`config.mk`:
```
export PLATFORM = asap7
export DESIGN_NAME = spi_lcd_rx
export DESIGN_NICKNAME = d
export VERILOG_FILES = /design/src/rtl/spi_lcd_rx.sv
export SDC_FILE = /design/constraint.sdc
export NUM_CORES = 1
export LEC_CHECK = 0
export BUFFER_PORTS_ARGS = -buffer_cell BUFx2_ASAP7_75t_R
export CAP_MARGIN = 15
export CORE_MARGIN = 2
export CORE_UTILIZATION = 45
export CORNER = BC
export CTS_CLUSTER_SIZE = 30
export DETAILED_ROUTE_END_ITERATION = 8
export GPL_ROUTABILITY_DRIVEN = 0
export PLACE_DENSITY = 0.63
export SETUP_SLACK_MARGIN = 30.0
export SYNTH_ARGS = -nofsm -noshare
export SYNTH_HDL_FRONTEND = slang
export SYNTH_SLANG_ARGS = --single-unit
```
`constraint.sdc`:
```
# times in ps, capacitances in fF
create_clock -name i_clk -period 500 [get_ports i_clk]
set_input_delay 0 -clock i_clk [delete_from_list [all_inputs] [get_ports i_clk]]
set_output_delay 0 -clock i_clk [all_outputs]
set_load 1 [all_outputs]
```
`src/rtl/spi_lcd_rx.sv`:
```
// SPI receive front end for an ST7789-style display command stream.
// Oversamples SCLK/CS/MOSI/DC in i_clk, decodes CASET/RASET/RAMWR/RAMWRC and emits addressed pixels.
module spi_lcd_rx #(
    parameter int PIX_BITS    = 16,
    parameter int H_RES       = 480,
    parameter int V_RES       = 272,
    parameter int SYNC_STAGES = 2,
    localparam int XW = $clog2(H_RES),
    localparam int YW = $clog2(V_RES)
) (
    input  logic                i_clk,
    input  logic                i_rst_n,
    input  logic                i_spi_clk,
    input  logic                i_spi_cs,
    input  logic                i_spi_mosi,
    input  logic                i_spi_dc,
    output logic [PIX_BITS-1:0] o_pixel_data,
    output logic [XW-1:0]       o_pixel_x,
    output logic [YW-1:0]       o_pixel_y,
    output logic                o_pixel_en_pls,
    output logic                o_vsync_pls
);
    localparam logic [1:0]  ST_IDLE   = 2'd0;
    localparam logic [1:0]  ST_CASET  = 2'd1;
    localparam logic [1:0]  ST_RASET  = 2'd2;
    localparam logic [1:0]  ST_PIXEL  = 2'd3;
    localparam logic [1:0]  LAST_IDX  = (PIX_BITS == 16) ? 2'd1 : 2'd2;
    localparam logic [15:0] X_MAX     = 16'(H_RES - 1);
    localparam logic [15:0] Y_MAX     = 16'(V_RES - 1);

    logic [SYNC_STAGES-1:0] r_sclk_sync, r_cs_sync, r_mosi_sync, r_dc_sync;
    logic                   r_sclk_hist, r_cs_hist;
    logic [6:0]             r_shift;
    logic [2:0]             r_bit_cnt;
    logic [1:0]             r_state, r_byte_idx;
    logic [23:0]            r_par;
    logic [XW-1:0]          r_xs, r_xe, r_x;
    logic [YW-1:0]          r_ys, r_ye, r_y;

    logic                   w_sclk, w_cs, w_mosi, w_dc, w_rise, w_byte_done;
    logic [7:0]             w_byte;
    logic [15:0]            w_lim, w_start, w_end, w_s_clamp, w_e_clamp, w_e_fix;
    logic [PIX_BITS-1:0]    w_pix;
    logic [XW-1:0]          w_x_next;
    logic [YW-1:0]          w_y_next;

    assign w_sclk      = r_sclk_sync[SYNC_STAGES-1];
    assign w_cs        = r_cs_sync[SYNC_STAGES-1];
    assign w_mosi      = r_mosi_sync[SYNC_STAGES-1];
    assign w_dc        = r_dc_sync[SYNC_STAGES-1];
    // Gating on the CS history lets a byte finish in the cycle CS is seen rising.
    assign w_rise      = w_sclk & ~r_sclk_hist & ~r_cs_hist;
    assign w_byte_done = w_rise & (r_bit_cnt == 3'd7);
    assign w_byte      = {r_shift, w_mosi};

    // Synchronisers and history flops for the SPI pins; CS idles inactive.
    always_ff @(posedge i_clk or negedge i_rst_n) begin
        if (!i_rst_n) begin
            r_sclk_sync <= '0;
            r_cs_sync   <= '1;
            r_mosi_sync <= '0;
            r_dc_sync   <= '0;
            r_sclk_hist <= 1'b0;
            r_cs_hist   <= 1'b1;
        end else begin
            r_sclk_sync <= {r_sclk_sync[SYNC_STAGES-2:0], i_spi_clk};
            r_cs_sync   <= {r_cs_sync[SYNC_STAGES-2:0], i_spi_cs};
            r_mosi_sync <= {r_mosi_sync[SYNC_STAGES-2:0], i_spi_mosi};
            r_dc_sync   <= {r_dc_sync[SYNC_STAGES-2:0], i_spi_dc};
            r_sclk_hist <= w_sclk;
            r_cs_hist   <= w_cs;
        end
    end

    // Bit shifter and bit counter; CS high drops any partial byte.
    always_ff @(posedge i_clk or negedge i_rst_n) begin
        if (!i_rst_n) begin
            r_shift   <= 7'd0;
            r_bit_cnt <= 3'd0;
        end else if (w_rise) begin
            r_shift   <= w_byte[6:0];
            r_bit_cnt <= r_bit_cnt + 3'd1;
        end else if (w_cs) begin
            r_shift   <= 7'd0;
            r_bit_cnt <= 3'd0;
        end
    end

    // Window parameter clamping and pixel packing from the collected bytes.
    always_comb begin
        w_lim     = (r_state == ST_CASET) ? X_MAX : Y_MAX;
        w_start   = r_par[23:8];
        w_end     = {r_par[7:0], w_byte};
        w_s_clamp = (w_start > w_lim) ? w_lim : w_start;
        w_e_clamp = (w_end > w_lim) ? w_lim : w_end;
        w_e_fix   = (w_s_clamp > w_e_clamp) ? w_s_clamp : w_e_clamp;
        case (PIX_BITS)
            16:      w_pix = PIX_BITS'({r_par[7:0], w_byte});
            18:      w_pix = PIX_BITS'({r_par[15:10], r_par[7:2], w_byte[7:2]});
            default: w_pix = PIX_BITS'({r_par[15:0], w_byte});
        endcase
        if (r_x == r_xe) begin
            w_x_next = r_xs;
            w_y_next = (r_y == r_ye) ? r_ys : r_y + YW'(1);
        end else begin
            w_x_next = r_x + XW'(1);
            w_y_next = r_y;
        end
    end

    // Command decoder, window/position tracking and registered pixel outputs.
    always_ff @(posedge i_clk or negedge i_rst_n) begin
        if (!i_rst_n) begin
            r_state        <= ST_IDLE;
            r_byte_idx     <= 2'd0;
            r_par          <= 24'd0;
            r_xs           <= XW'(0);
            r_xe           <= XW'(H_RES - 1);
            r_ys           <= YW'(0);
            r_ye           <= YW'(V_RES - 1);
            r_x            <= XW'(0);
            r_y            <= YW'(0);
            o_pixel_data   <= '0;
            o_pixel_x      <= '0;
            o_pixel_y      <= '0;
            o_pixel_en_pls <= 1'b0;
            o_vsync_pls    <= 1'b0;
        end else begin
            o_pixel_en_pls <= 1'b0;
            o_vsync_pls    <= 1'b0;
            if (w_byte_done && !w_dc) begin
                r_byte_idx <= 2'd0;
                r_par      <= 24'd0;
                case (w_byte)
                    8'h2A:   r_state <= ST_CASET;
                    8'h2B:   r_state <= ST_RASET;
                    8'h2C: begin
                        r_x         <= r_xs;
                        r_y         <= r_ys;
                        o_vsync_pls <= 1'b1;
                        r_state     <= ST_PIXEL;
                    end
                    8'h3C:   r_state <= ST_PIXEL;
                    default: r_state <= ST_IDLE;
                endcase
            end else if (w_byte_done) begin
                case (r_state)
                    ST_CASET, ST_RASET: begin
                        if (r_byte_idx == 2'd3) begin
                            if (r_state == ST_CASET) begin
                                r_xs <= XW'(w_s_clamp);
                                r_xe <= XW'(w_e_fix);
                            end else begin
                                r_ys <= YW'(w_s_clamp);
                                r_ye <= YW'(w_e_fix);
                            end
                            r_byte_idx <= 2'd0;
                            r_state    <= ST_IDLE;
                        end else begin
                            r_par      <= {r_par[15:0], w_byte};
                            r_byte_idx <= r_byte_idx + 2'd1;
                        end
                    end
                    ST_PIXEL: begin
                        if (r_byte_idx == LAST_IDX) begin
                            o_pixel_data   <= w_pix;
                            o_pixel_x      <= r_x;
                            o_pixel_y      <= r_y;
                            o_pixel_en_pls <= 1'b1;
                            r_x            <= w_x_next;
                            r_y            <= w_y_next;
                            r_byte_idx     <= 2'd0;
                        end else begin
                            r_par      <= {r_par[15:0], w_byte};
                            r_byte_idx <= r_byte_idx + 2'd1;
                        end
                    end
                    default: r_byte_idx <= 2'd0;
                endcase
            end
        end
    end
endmodule

```
==> results of run 1 <==
cells in the final DEF (no fill, tap or decap), types with 4 or more instances in the layout:
| cell type | count |
|---|---|
| BUFx3 | 5 |
| NOR2x1 | 11 |
| AND4x1 | 13 |
| AND2x2 | 21 |
| OR2x2 | 32 |
| AOI21x1 | 25 |
| OAI22x1 | 38 |
| AOI221x1 | 4 |
| OR4x1 | 8 |
| XNOR2x2 | 21 |
| AOI22x1 | 5 |
| INVx5 | 4 |
| OR5x1 | 4 |
| OA21x2 | 62 |
| DFFASRHQNx1 | 138 |
| AO22x1 | 4 |
| TIEHIx1 | 138 |
| NAND2x1 | 37 |
| AO21x1 | 50 |
| INVx2 | 5 |
| AND3x1 | 18 |
| OA211x2 | 5 |
| INVx1 | 87 |
| BUFx2 | 72 |
| BUFx10 | 16 |
| OAI21x1 | 23 |
| OR3x1 | 24 |
cell type report:
class                           count  area, sq um
Fill cell                        1177          109
Tie cell                          138         6.04
Inverter                           92         4.10
Timing Repair Buffer               77         5.93
Tap cell                          112         3.27
Clock inverter                      7        0.642
Sequential cell                   138         52.3
Clock buffer                       24         4.67
Multi-Input combinational cell    439         48.1
state kept, by name, summed over array words and instances, names as in the netlist, 2 cells and up:
signal        cells
o_pixel_data     16
o_pixel_x         9
o_pixel_y         9
r_bit_cnt         3
r_byte_idx        2
r_cs_sync         2
r_dc_sync         2
r_mosi_sync       2
r_par            24
r_sclk_sync       2
r_shift           7
r_state           2
r_x               9
r_xe              9
r_xs              9
r_y               9
r_ye              9
r_ys              9
worst max-delay path: cells and delay by family, from the launching register on:
family,cells,cell delay (ps)
AOI/OAI and AO/OA,3,89
buffers and inverters,1,25
and+or+nand+nor,6,168
DFF,1,52
stage by stage:
stage	worst slack, ps	cells	instance area (sq um)	power, mW
2_1_floorplan	192	851	114	0.279
5_1_grt	130	1027	125	0.754
3_3_place_gp	152	964	117	0.289
4_1_cts	143	1027	125	0.736
3_5_place_dp	147	965	117	0.290
6_report	139	1027	125	0.732
power by group through the flow:
| stage | clock, mW | combinational, mW | sequential (mW) |
|---|---|---|---|
| CTS | 0.446 | 0.0456 | 0.245 |
| floorplan | 0 | 0.0302 | 0.249 |
| global placement | 0 | 0.0388 | 0.250 |
| finish | 0.441 | 0.0461 | 0.245 |
| detailed placement | 0 | 0.0403 | 0.250 |
| global route | 0.461 | 0.0489 | 0.245 |
Yosys cell counts, types with 3 or more instances:
cell           n
OAI21x1       23
AND4x1        13
AND2x2        21
AO22x1         4
INVx1         87
AND3x1        18
INVx2          5
MAJx2          3
OR5x1          4
XNOR2x2       21
BUFx2         34
OA21x2        62
NOR2x1        11
NOR2x2         3
BUFx6f         3
OA31x2         3
OR4x1          8
AOI221x1       4
BUFx3          4
OR3x1         24
OAI22x1       38
NAND2x1       37
OR2x2         32
DFFASRHQNx1  138
OA211x2        5
AOI21x1       25
AND2x4         3
NAND3x1        3
AO21x1        50
AOI22x1        5
AND4x2         3
worst paths after layout:
path | start | endpoint | slack, ps
min in group asynchronous | i_rst_n | r_ys[8]$_DFFE_PN0P_ | 10
setup reg to reg | r_bit_cnt[0]$_DFFE_PN0P_ | r_y[0]$_DFFE_PN0P_ | 139
hold / removal | i_spi_mosi | r_mosi_sync[0]$_DFF_PN0_ | 8
max in group asynchronous | i_rst_n | r_xe[6]$_DFFE_PN1P_ | 376
hold reg to reg | r_mosi_sync[0]$_DFF_PN0_ | r_mosi_sync[1]$_DFF_PN0_ | 30
setup / recovery | r_bit_cnt[0]$_DFFE_PN0P_ | r_y[0]$_DFFE_PN0P_ | 139
per-layer routing:
| layer | global-route usage (%) | routed length, um | part of all wire (%) | vias to the layer above |
|---|---|---|---|---|
| M1 | - | - | - | 2675 |
| M5 | 1.50 | 34 | 1.5 | 0 |
| M7 | 0 | 0 | 0 | - |
| M4 | 1.77 | 165 | 7.3 | 43 |
| M6 | 0 | 0 | 0 | 0 |
| M3 | 14.7 | 1170 | 52 | 386 |
| M2 | 16.5 | 871 | 39 | 4238 |
kinds of logic (layout without fill, tap and decap cells):
logic type / Yosys count / count (layout)
xor+xnor: 22 / 22
flops: 138 / 138
simple gates: 185 / 185
fa+ha+maj: 3 / 3
buf+inv: 136 / 200
other cells: 1 / 138
compound gates: 229 / 229
timing repair:
item                                   in CTS  in global routing
hold buffers                               31                  0
endpoints found under the hold margin     114                  0
setup buffers                               0                  0
==> flow_metrics.py, run 1 <==
metrics = {
    "cts": {
        "cts-resized-gates": 0,
        "clock-root-buffer": "BUFx4",
        "numCtsBuffers": 17,
        "ctsLongestPathBuffers": 2,
        "cts_tree": "built",
        "cts_max_level": 4,
        "clk_pin_slew_worst_paths_ps": 12,
        "clock_latency_ps": 63,
        "cts_num_sinks": 138,
    },
    "critical_path": {
        "largest_driver_fanout_on_the_critical_path": 19,
        "criticalPathCategory": "register to register",
        "setup.worst_path.end_class": "register",
        "critPathMaxStageDelay_ps": 58,
        "cp_common_cell": "AND2x2",
        "worst-endpoint-required_ps": 547,
        "start_kind": "register",
        "critical_path_cell_sequence": "NOR2x1 > AND4x1 > AND2x2 > AND4x1 > AND2x2 > AO21x1 > AND2x2 > INVx2 > AO21x1 > AOI21x1",
        "crit_arrival_ps": 408,
        "reg2reg_depth": 10,
        "critical_path.slowest_cell": "AO21x1",
    },
    "sta": {
        "unrepaired_setup_endpoints_after_global_routing": "false",
        "finalCriticalPeriod_ps": 361,
        "tightest_slew_ps": 213,
        "hold_worst_slack_ps": 7.67,
        "slew-limit-headroom_pct": 33.5,
        "finalHoldViolations": 0,
        "setup-violations-final": 0,
        "period_share_pct": 72.2,
        "final.setup.tns_ps": 0,
        "report.final.slew_viol_count": 0,
        "timing.clock.skew_ps": 4.29,
        "achievable-frequency_mhz": 2770,
    },
    "placed_design": {
        "buffer_ports.inserted": 41,
        "detail_placement_hpwl_um": 1610,
    },
    "power_and_ir_drop": {
        "static-leakage-power_nw": 64.9,
        "power.internal_mw": 0.521,
        "power.share.clock_pct": 60.3,
        "power_frac_seq_pct": 33.4,
        "power_per_cell_area_mw_per_mm2": 5850,
        "combinationalPowerShare_pct": 6.3,
        "ir_worst_vdd_mv": 2.41,
        "power.switching_mw": 0.210,
        "swShare_pct": 28.8,
    },
    "die": {
        "initial_core_util_pct": 46.4,
        "floorplan.rows": 56,
        "boundaryPins": 42,
        "full_die_area_sq_um": 381,
        "core_area_sq_um": 234,
        "chipHeight_um": 19.5,
        "die_w_um": 19.5,
    },
    "yosys": {
        "post_synthesis_cell_area_sq_um": 108,
        "post-synth-top-area-cell": "DFFASRHQNx1",
        "synth_comb_area_leader": "compound AO/OA/AOI/OAI gates",
        "post_synth.cell_area_avg_sq_um": 0.152,
        "postSynthRegisterBits": 138,
        "asyncSetResetFlopFracSynth_pct": 100,
        "synth-compound-area-share_pct": 24.7,
        "synth_top_cells_by_area": "DFFASRHQNx1 48%, OA21x2 5.8%, OAI22x1 5.1%",
        "synth-simple-area-share_pct": 16.1,
        "count_of_mapped_cells_out_of_synthesis": 714,
        "postSynth.topFlopCell": "DFFASRHQNx1",
        "synth_top_area_share_pct": 48.3,
        "post_synth_num_cell_types": 47,
        "synth.yosys.warnings": 1,
        "synth-xor-area-share_pct": 3.26,
        "ys_seq_area_share_pct": 48.3,
        "synth-adder-area-share_pct": 0.364,
    },
    "final_layout": {
        "ant_diodes": 0,
        "design.final.nets": 909,
        "final_core_utilization_pct": 53.5,
        "drive_gt1_share_pct": 30.5,
        "area_growth_pct": 15.5,
    },
    "flow_run": {
        "maxCapViolCount": 0,
    },
    "routing": {
        "vias": 7342,
        "drc": 0,
        "dr.first_iter.drc_count": 171,
        "detail_route.wirelength_um": 2250,
        "route.detailed.wl_per_inst_um": 2.19,
        "drt-vias-per-instance": 7.15,
        "ant_nets": 0,
        "drt_pre_antenna_iters": 4,
    },
    "grt": {
        "first_pass_grt_wire_length_um": 3570,
        "grt_pass1_vias": 6616,
        "grt-ovfl-total": 0,
        "groute.usage.overall_pct": 7.11,
        "maximum_number_of_pins_on_one_net_before_global_route_repair": 54,
    },
    "worst_hold_path": {
        "hold_path_class": "input port to register",
        "timing.hold.worst_path_depth": 7,
    },
    "outcome": {
        "status": "finished, final reports clean",
    },
}
No activity file was read; power rests on OpenSTA's default activity.
==> inputs of run 2 (changes only) <==
clock period = 360 ps   (was 500 ps; I/O delays follow)
==> run 2 against run 1 <==
Compared with the run above:
- total power up 35%
- worst setup slack got worse by 100 ps
- worst hold slack lost 1.8 ps
- clock skew grew 0.72 ps
- fmax grew 12%
- utilization up 0.34 points
- final area up 0.64%
==> flow_metrics.py, run 2 (synthesis gave the netlist of run 1 again) <==
metrics = {
    "outcome": {
        "status": "finished, final reports clean",
    },
    "critical_path": {
        "largest_driver_fanout_on_the_critical_path": 17,
        "worstSetupEndpoint": "r_ye[7]$_DFFE_PN0P_",
        "setup.worst_path.end_class": "register",
        "critical_path_cell_sequence": "AND4x2 > AND2x4 > OA21x2 > AO21x2 > XNOR2x2 > OR5x1 > NAND3x1 > AND2x6 > NOR2x2 > OAI22x1",
        "critical_path.startpoint": "r_par[4]$_DFFE_PN0P_",
        "critical_path_cell_count": 10,
        "kind_of_cell_adding_the_most_delay_to_the_critical_path": "simple AND/OR/NAND/NOR gates",
        "ff2ff_setup_slack_ps": 38,
        "source_of_the_worst_register_to_register_timing_path": "r_par[4]$_DFFE_PN0P_",
        "number_of_buffer_and_inverter_instances_along_the_worst_setup_path": 0,
        "reg2reg_depth": 10,
        "crit_arrival_ps": 368,
        "start_kind": "register",
        "criticalPathCategory": "register to register",
        "critical_path.slowest_cell": "DFFASRHQNx1",
        "worst-endpoint-required_ps": 406,
        "critPathMaxStageDelay_ps": 54,
        "reg2reg_to": "r_ye[7]$_DFFE_PN0P_",
    },
    "grt": {
        "grt_pass1_vias": 6842,
        "groute.usage.overall_pct": 7.23,
        "first_pass_grt_wire_length_um": 3610,
        "grt-ovfl-total": 0,
        "maximum_number_of_pins_on_one_net_before_global_route_repair": 49,
    },
    "die": {
        "core_area_sq_um": 234,
        "die_w_um": 19.5,
        "chipHeight_um": 19.5,
        "initial_core_util_pct": 46.4,
        "floorplan.rows": 56,
        "full_die_area_sq_um": 381,
        "boundaryPins": 42,
    },
    "cts": {
        "cts_tree": "built",
        "clk_pin_slew_worst_paths_ps": 14,
        "clock_latency_ps": 63,
        "cts_max_level": 4,
        "cts_num_sinks": 138,
        "ctsLongestPathBuffers": 2,
        "clock-root-buffer": "BUFx4",
        "numCtsBuffers": 17,
    },
    "power_and_ir_drop": {
        "ir_worst_vdd_mv": 3.46,
        "power_per_cell_area_mw_per_mm2": 7840,
        "static-leakage-power_nw": 66.6,
    },
    "sta": {
        "setup-violations-final": 0,
        "slew-limit-headroom_pct": 44.5,
        "finalHoldViolations": 0,
        "timing.clock.skew_ps": 5.01,
        "report.final.slew_viol_count": 0,
        "achievable-frequency_mhz": 3110,
        "final.setup.tns_ps": 0,
        "finalCriticalPeriod_ps": 322,
        "unrepaired_setup_endpoints_after_global_routing": "false",
        "hold_worst_slack_ps": 5.91,
        "tightest_slew_ps": 178,
        "period_share_pct": 89.5,
        "final.setup.worst_slack_ps": 38.0,
    },
    "final_layout": {
        "area_growth_pct": 16.2,
        "largest_register_ff_count": 24,
        "final_cell_mix": "138 x DFFASRHQNx1, 138 x TIEHIx1, 87 x INVx1, 71 x BUFx2, 62 x OA21x2",
        "ant_diodes": 0,
        "design.final.nets": 923,
        "top_register": "r_par",
        "drive_gt1_share_pct": 31.5,
        "finalInstanceArea_sq_um": 126,
        "layout_top_registers": "r_par: 24 flops, o_pixel_data: 16 flops",
    },
    "placed_design": {
        "detail_placement_hpwl_um": 1630,
        "dpl_worst_slack_ps": 37.8,
        "buffer_ports.inserted": 41,
        "area_post_placement_sq_um": 118,
    },
    "worst_hold_path": {
        "hold_path_class": "input port to register",
        "holdCritStartpoint": "i_spi_cs",
    },
    "flow_run": {
        "maxCapViolCount": 0,
    },
    "routing": {
        "drt-vias-per-instance": 7.05,
        "dr.first_iter.drc_count": 211,
        "drc": 0,
        "drt_pre_antenna_iters": 4,
        "ant_nets": 0,
        "vias": 7340,
        "detail_route.wirelength_um": 2250,
        "route.detailed.wl_per_inst_um": 2.16,
    },
}
run 2: cell types whose count changed in the layout (fill, tap and decap cells not counted), sizes merged:
cell / change
INV: +2
BUF: +12
run 2: cell type report:
type | count | area [sq um]
fillers | 1190 | 108
flip-flops and latches | 138 | 52.3
multi-input cells | 439 | 48.1
repair buffers | 91 | 7.00
tie cells | 138 | 6.04
clock buffers | 22 | 4.26
inverters | 92 | 4.10
well taps | 112 | 3.27
clock inverters | 9 | 0.758
run 2: tightest hold or removal path: stages:
cell   delay [ps]
BUFx2          10
BUFx2          12
BUFx2          12
BUFx2          12
BUFx2          12
BUFx2          12
BUFx2          12
run 2: per-stage QoR:
| stage | util, % | instances | power, mW |
|---|---|---|---|
| final | 53.9 | 1041 | 0.986 |
| after CTS | 53.6 | 1035 | 0.989 |
| after global placement | 50.6 | 974 | 0.402 |
| after floorplan | - | 851 | 0.387 |
| after detailed placement | 50.6 | 974 | 0.402 |
| after global routing | 53.9 | 1041 | 1.01 |
run 2: worst min path at each step:
stage / to / slack [ps] / depth (start not counted)
2_1_floorplan: r_cs_hist$_DFF_PN1_ / -26 / 0
3_3_place_gp: r_mosi_sync[0]$_DFF_PN0_ / 1 / 1
3_5_place_dp: r_mosi_sync[0]$_DFF_PN0_ / 1 / 1
4_1_cts: r_sclk_sync[0]$_DFF_PN0_ / 4 / 7
5_1_grt: r_cs_sync[0]$_DFF_PN1_ / 4 / 7
6_report: r_cs_sync[0]$_DFF_PN1_ / 6 / 7
run 2: power breakdown:
group | internal (mW) | switching [mW]
clock network | 0.342 | 0.241
registers | 0.332 | 0.00758
logic | 0.0200 | 0.0433
total | 0.694 | 0.292
run 2: metal layers:
metal / up-vias / routed length, um / track usage (%)
M4: 34 / 170 / 2.25
M1: 2703 / - / -
M7: - / 0 / 0
M3: 335 / 1190 / 15.3
M5: 0 / 25 / 1.16
M2: 4268 / 865 / 16.3
M6: 0 / 0 / 0
run 2: timing repair:
action | 4_1_cts | 5_1_grt
setup buffers | 0 | 6
hold endpoints to repair | 68 | 0
hold buffers | 30 | 0
gates resized for setup | 0 | 1
setup endpoints to repair | 0 | 10
==> inputs of run 3 (changes only) <==
CORE_UTILIZATION = 35   (was 45)
PLACE_DENSITY = 0.52   (was 0.63)
REMOVE_ABC_BUFFERS = 1   (was not set)
==> run 3 against run 2 <==
Compared with the run above:
- routed wire length up 3.0%
- register-to-register slack about the same
- worst hold slack worse by 1.6 ps
- non-clock buffer count up 1
- largest power group unchanged
- global-route usage down 1.1 points
- utilization down 12 points
- critical path depth unchanged
- final cell count up 1.6%
- critical path type unchanged
- worst setup slack better by 1.3 ps
- highest routed layer unchanged
- count of clock-buffer cells in the layout unchanged
- sequential power about the same
- combinational power up 3.2%
- critical endpoint is now r_ye[0]$_DFFE_PN1P_
==> flow_metrics.py, run 3 (synthesis gave the netlist of run 1 again) <==
metrics = {
    "critical_path": {
        "largest_driver_fanout_on_the_critical_path": 17,
        "start_kind": "register",
        "criticalPathCategory": "register to register",
        "worst-endpoint-required_ps": 405,
        "setup.worst_path.end_class": "register",
        "crit_arrival_ps": 366,
    },
    "worst_hold_path": {
        "hold_path_class": "input port to register",
    },
    "power_and_ir_drop": {
        "ir_worst_vdd_mv": 2.95,
        "static-leakage-power_nw": 66.9,
        "power_per_cell_area_mw_per_mm2": 7820,
    },
    "cts": {
        "numCtsBuffers": 17,
        "clk_pin_slew_worst_paths_ps": 14,
        "cts_num_sinks": 138,
        "cts_max_level": 4,
        "clock_latency_ps": 65,
        "ctsLongestPathBuffers": 2,
        "cts_tree": "built",
        "clock-root-buffer": "BUFx4",
    },
    "routing": {
        "drt-vias-per-instance": 6.85,
        "drt_pre_antenna_iters": 3,
        "drc": 0,
        "route.detailed.wl_per_inst_um": 2.19,
        "dr.first_iter.drc_count": 155,
        "vias": 7249,
        "detail_route.wirelength_um": 2310,
        "ant_nets": 0,
    },
    "die": {
        "chipHeight_um": 21.6,
        "full_die_area_sq_um": 466,
        "initial_core_util_pct": 35.8,
        "floorplan.rows": 64,
        "boundaryPins": 42,
        "core_area_sq_um": 302,
        "die_w_um": 21.6,
    },
    "final_layout": {
        "area_occupied_by_registers_sq_um": 52.3,
        "layout_top_registers": "r_par: 24 flops, o_pixel_data: 16 flops",
        "drive_gt1_share_pct": 31.6,
        "top_register": "r_par",
        "area_growth_pct": 17.0,
        "ant_diodes": 0,
        "post_layout_nonfiller_instances": 1058,
        "design.final.nets": 924,
        "footprint_of_the_multi_input_gates_sq_um": 48.1,
        "final_cell_mix": "138 x DFFASRHQNx1, 138 x TIEHIx1, 87 x INVx1, 71 x BUFx2, 62 x OA21x2",
        "fill_cells": 1547,
        "largest_register_ff_count": 24,
    },
    "placed_design": {
        "dpl_worst_slack_ps": 38.8,
        "buffer_ports.inserted": 41,
        "detail_placement_hpwl_um": 1660,
        "number_of_instances_in_the_placed_design": 993,
    },
    "sta": {
        "tightest_slew_ps": 150,
        "unrepaired_setup_endpoints_after_global_routing": "false",
        "final.setup.tns_ps": 0,
        "finalCriticalPeriod_ps": 321,
        "timing.clock.skew_ps": 6.53,
        "slew-limit-headroom_pct": 53.1,
        "setup-violations-final": 0,
        "finalHoldViolations": 0,
        "final.setup.worst_slack_ps": 39.2,
        "report.final.slew_viol_count": 0,
        "hold_worst_slack_ps": 4.30,
        "period_share_pct": 89.1,
        "achievable-frequency_mhz": 3120,
    },
    "flow_run": {
        "maxCapViolCount": 0,
    },
    "grt": {
        "maximum_number_of_pins_on_one_net_before_global_route_repair": 37,
        "first_pass_grt_wire_length_um": 3630,
        "grt_pass1_vias": 6532,
        "groute.usage.overall_pct": 6.16,
        "grt-ovfl-total": 0,
    },
    "outcome": {
        "status": "finished, final reports clean",
    },
}
==> run 3: cell type report <==
cell class,count,area share (%)
clock buffer,22,3.36
tie,138,4.77
sequential,138,41.3
tap,128,2.95
clock inverter,9,0.599
multi-input combinational,439,38.0
timing repair buffer,92,5.82
inverter,92,3.23
==> run 3: timing repair <==
action | in CTS | in global routing
resized for setup | 0 | 1
endpoints found under the setup margin | 0 | 11
endpoints found under the hold margin | 103 | 0
hold buffers | 30 | 0
setup buffers | 0 | 4
==> run 3: path summary, 6_finish.rpt <==
path	from	endpoint	slack, ps	cells after the start
setup reg to reg	r_shift[5]$_DFFE_PN0P_	r_ye[0]$_DFFE_PN1P_	39	10
min in group asynchronous	i_rst_n	o_pixel_y[4]$_DFFE_PN0P_	10	6
setup / recovery	r_shift[5]$_DFFE_PN0P_	r_ye[0]$_DFFE_PN1P_	39	10
max in group asynchronous	i_rst_n	r_par[8]$_DFFE_PN0P_	265	8
hold / removal	i_spi_cs	r_cs_sync[0]$_DFF_PN1_	4	7
hold reg to reg	r_dc_sync[0]$_DFF_PN0_	r_dc_sync[1]$_DFF_PN0_	30	1
==> run 3: critical path: stages (launching register included) <==
cell and delay, ps:
DFFASRHQNx1 56, AND4x1 30, AO31x2 26, OA21x2 27, AO21x2 24, XNOR2x2 27
OR5x1 35, NAND3x1 18, AND2x6 31, NOR2x2 12, OAI22x1 12
==> run 3: stage by stage <==
step	instance area [sq um]	util, %	total power [mW]
3_5_place_dp	119	39.4	0.405
5_1_grt	127	41.9	1.02
6_report	127	41.9	0.990
2_1_floorplan	111	-	0.385
3_3_place_gp	119	39.3	0.403
4_1_cts	126	41.8	1.00
==> run 3: power by group <==
| group | switching, mW | internal (mW) | total [mW] | leakage, nW |
|---|---|---|---|---|
| sequential | 0.00675 | 0.332 | 0.339 | 13.9 |
| combinational | 0.0434 | 0.0218 | 0.0653 | 48.5 |
| clock | 0.243 | 0.342 | 0.586 | 4.57 |
| total | 0.293 | 0.696 | 0.990 | 66.9 |
==> run 3: per-layer routing <==
metal / global-route usage, % / vias to the layer above / wire length (um)
M1: - / 2705 / -
M2: 14.6 / 4188 / 984
M3: 12.5 / 306 / 1160
M4: 1.64 / 50 / 131
M5: 1.12 / 0 / 35
M6: 0 / 0 / 0
M7: 0 / - / 0
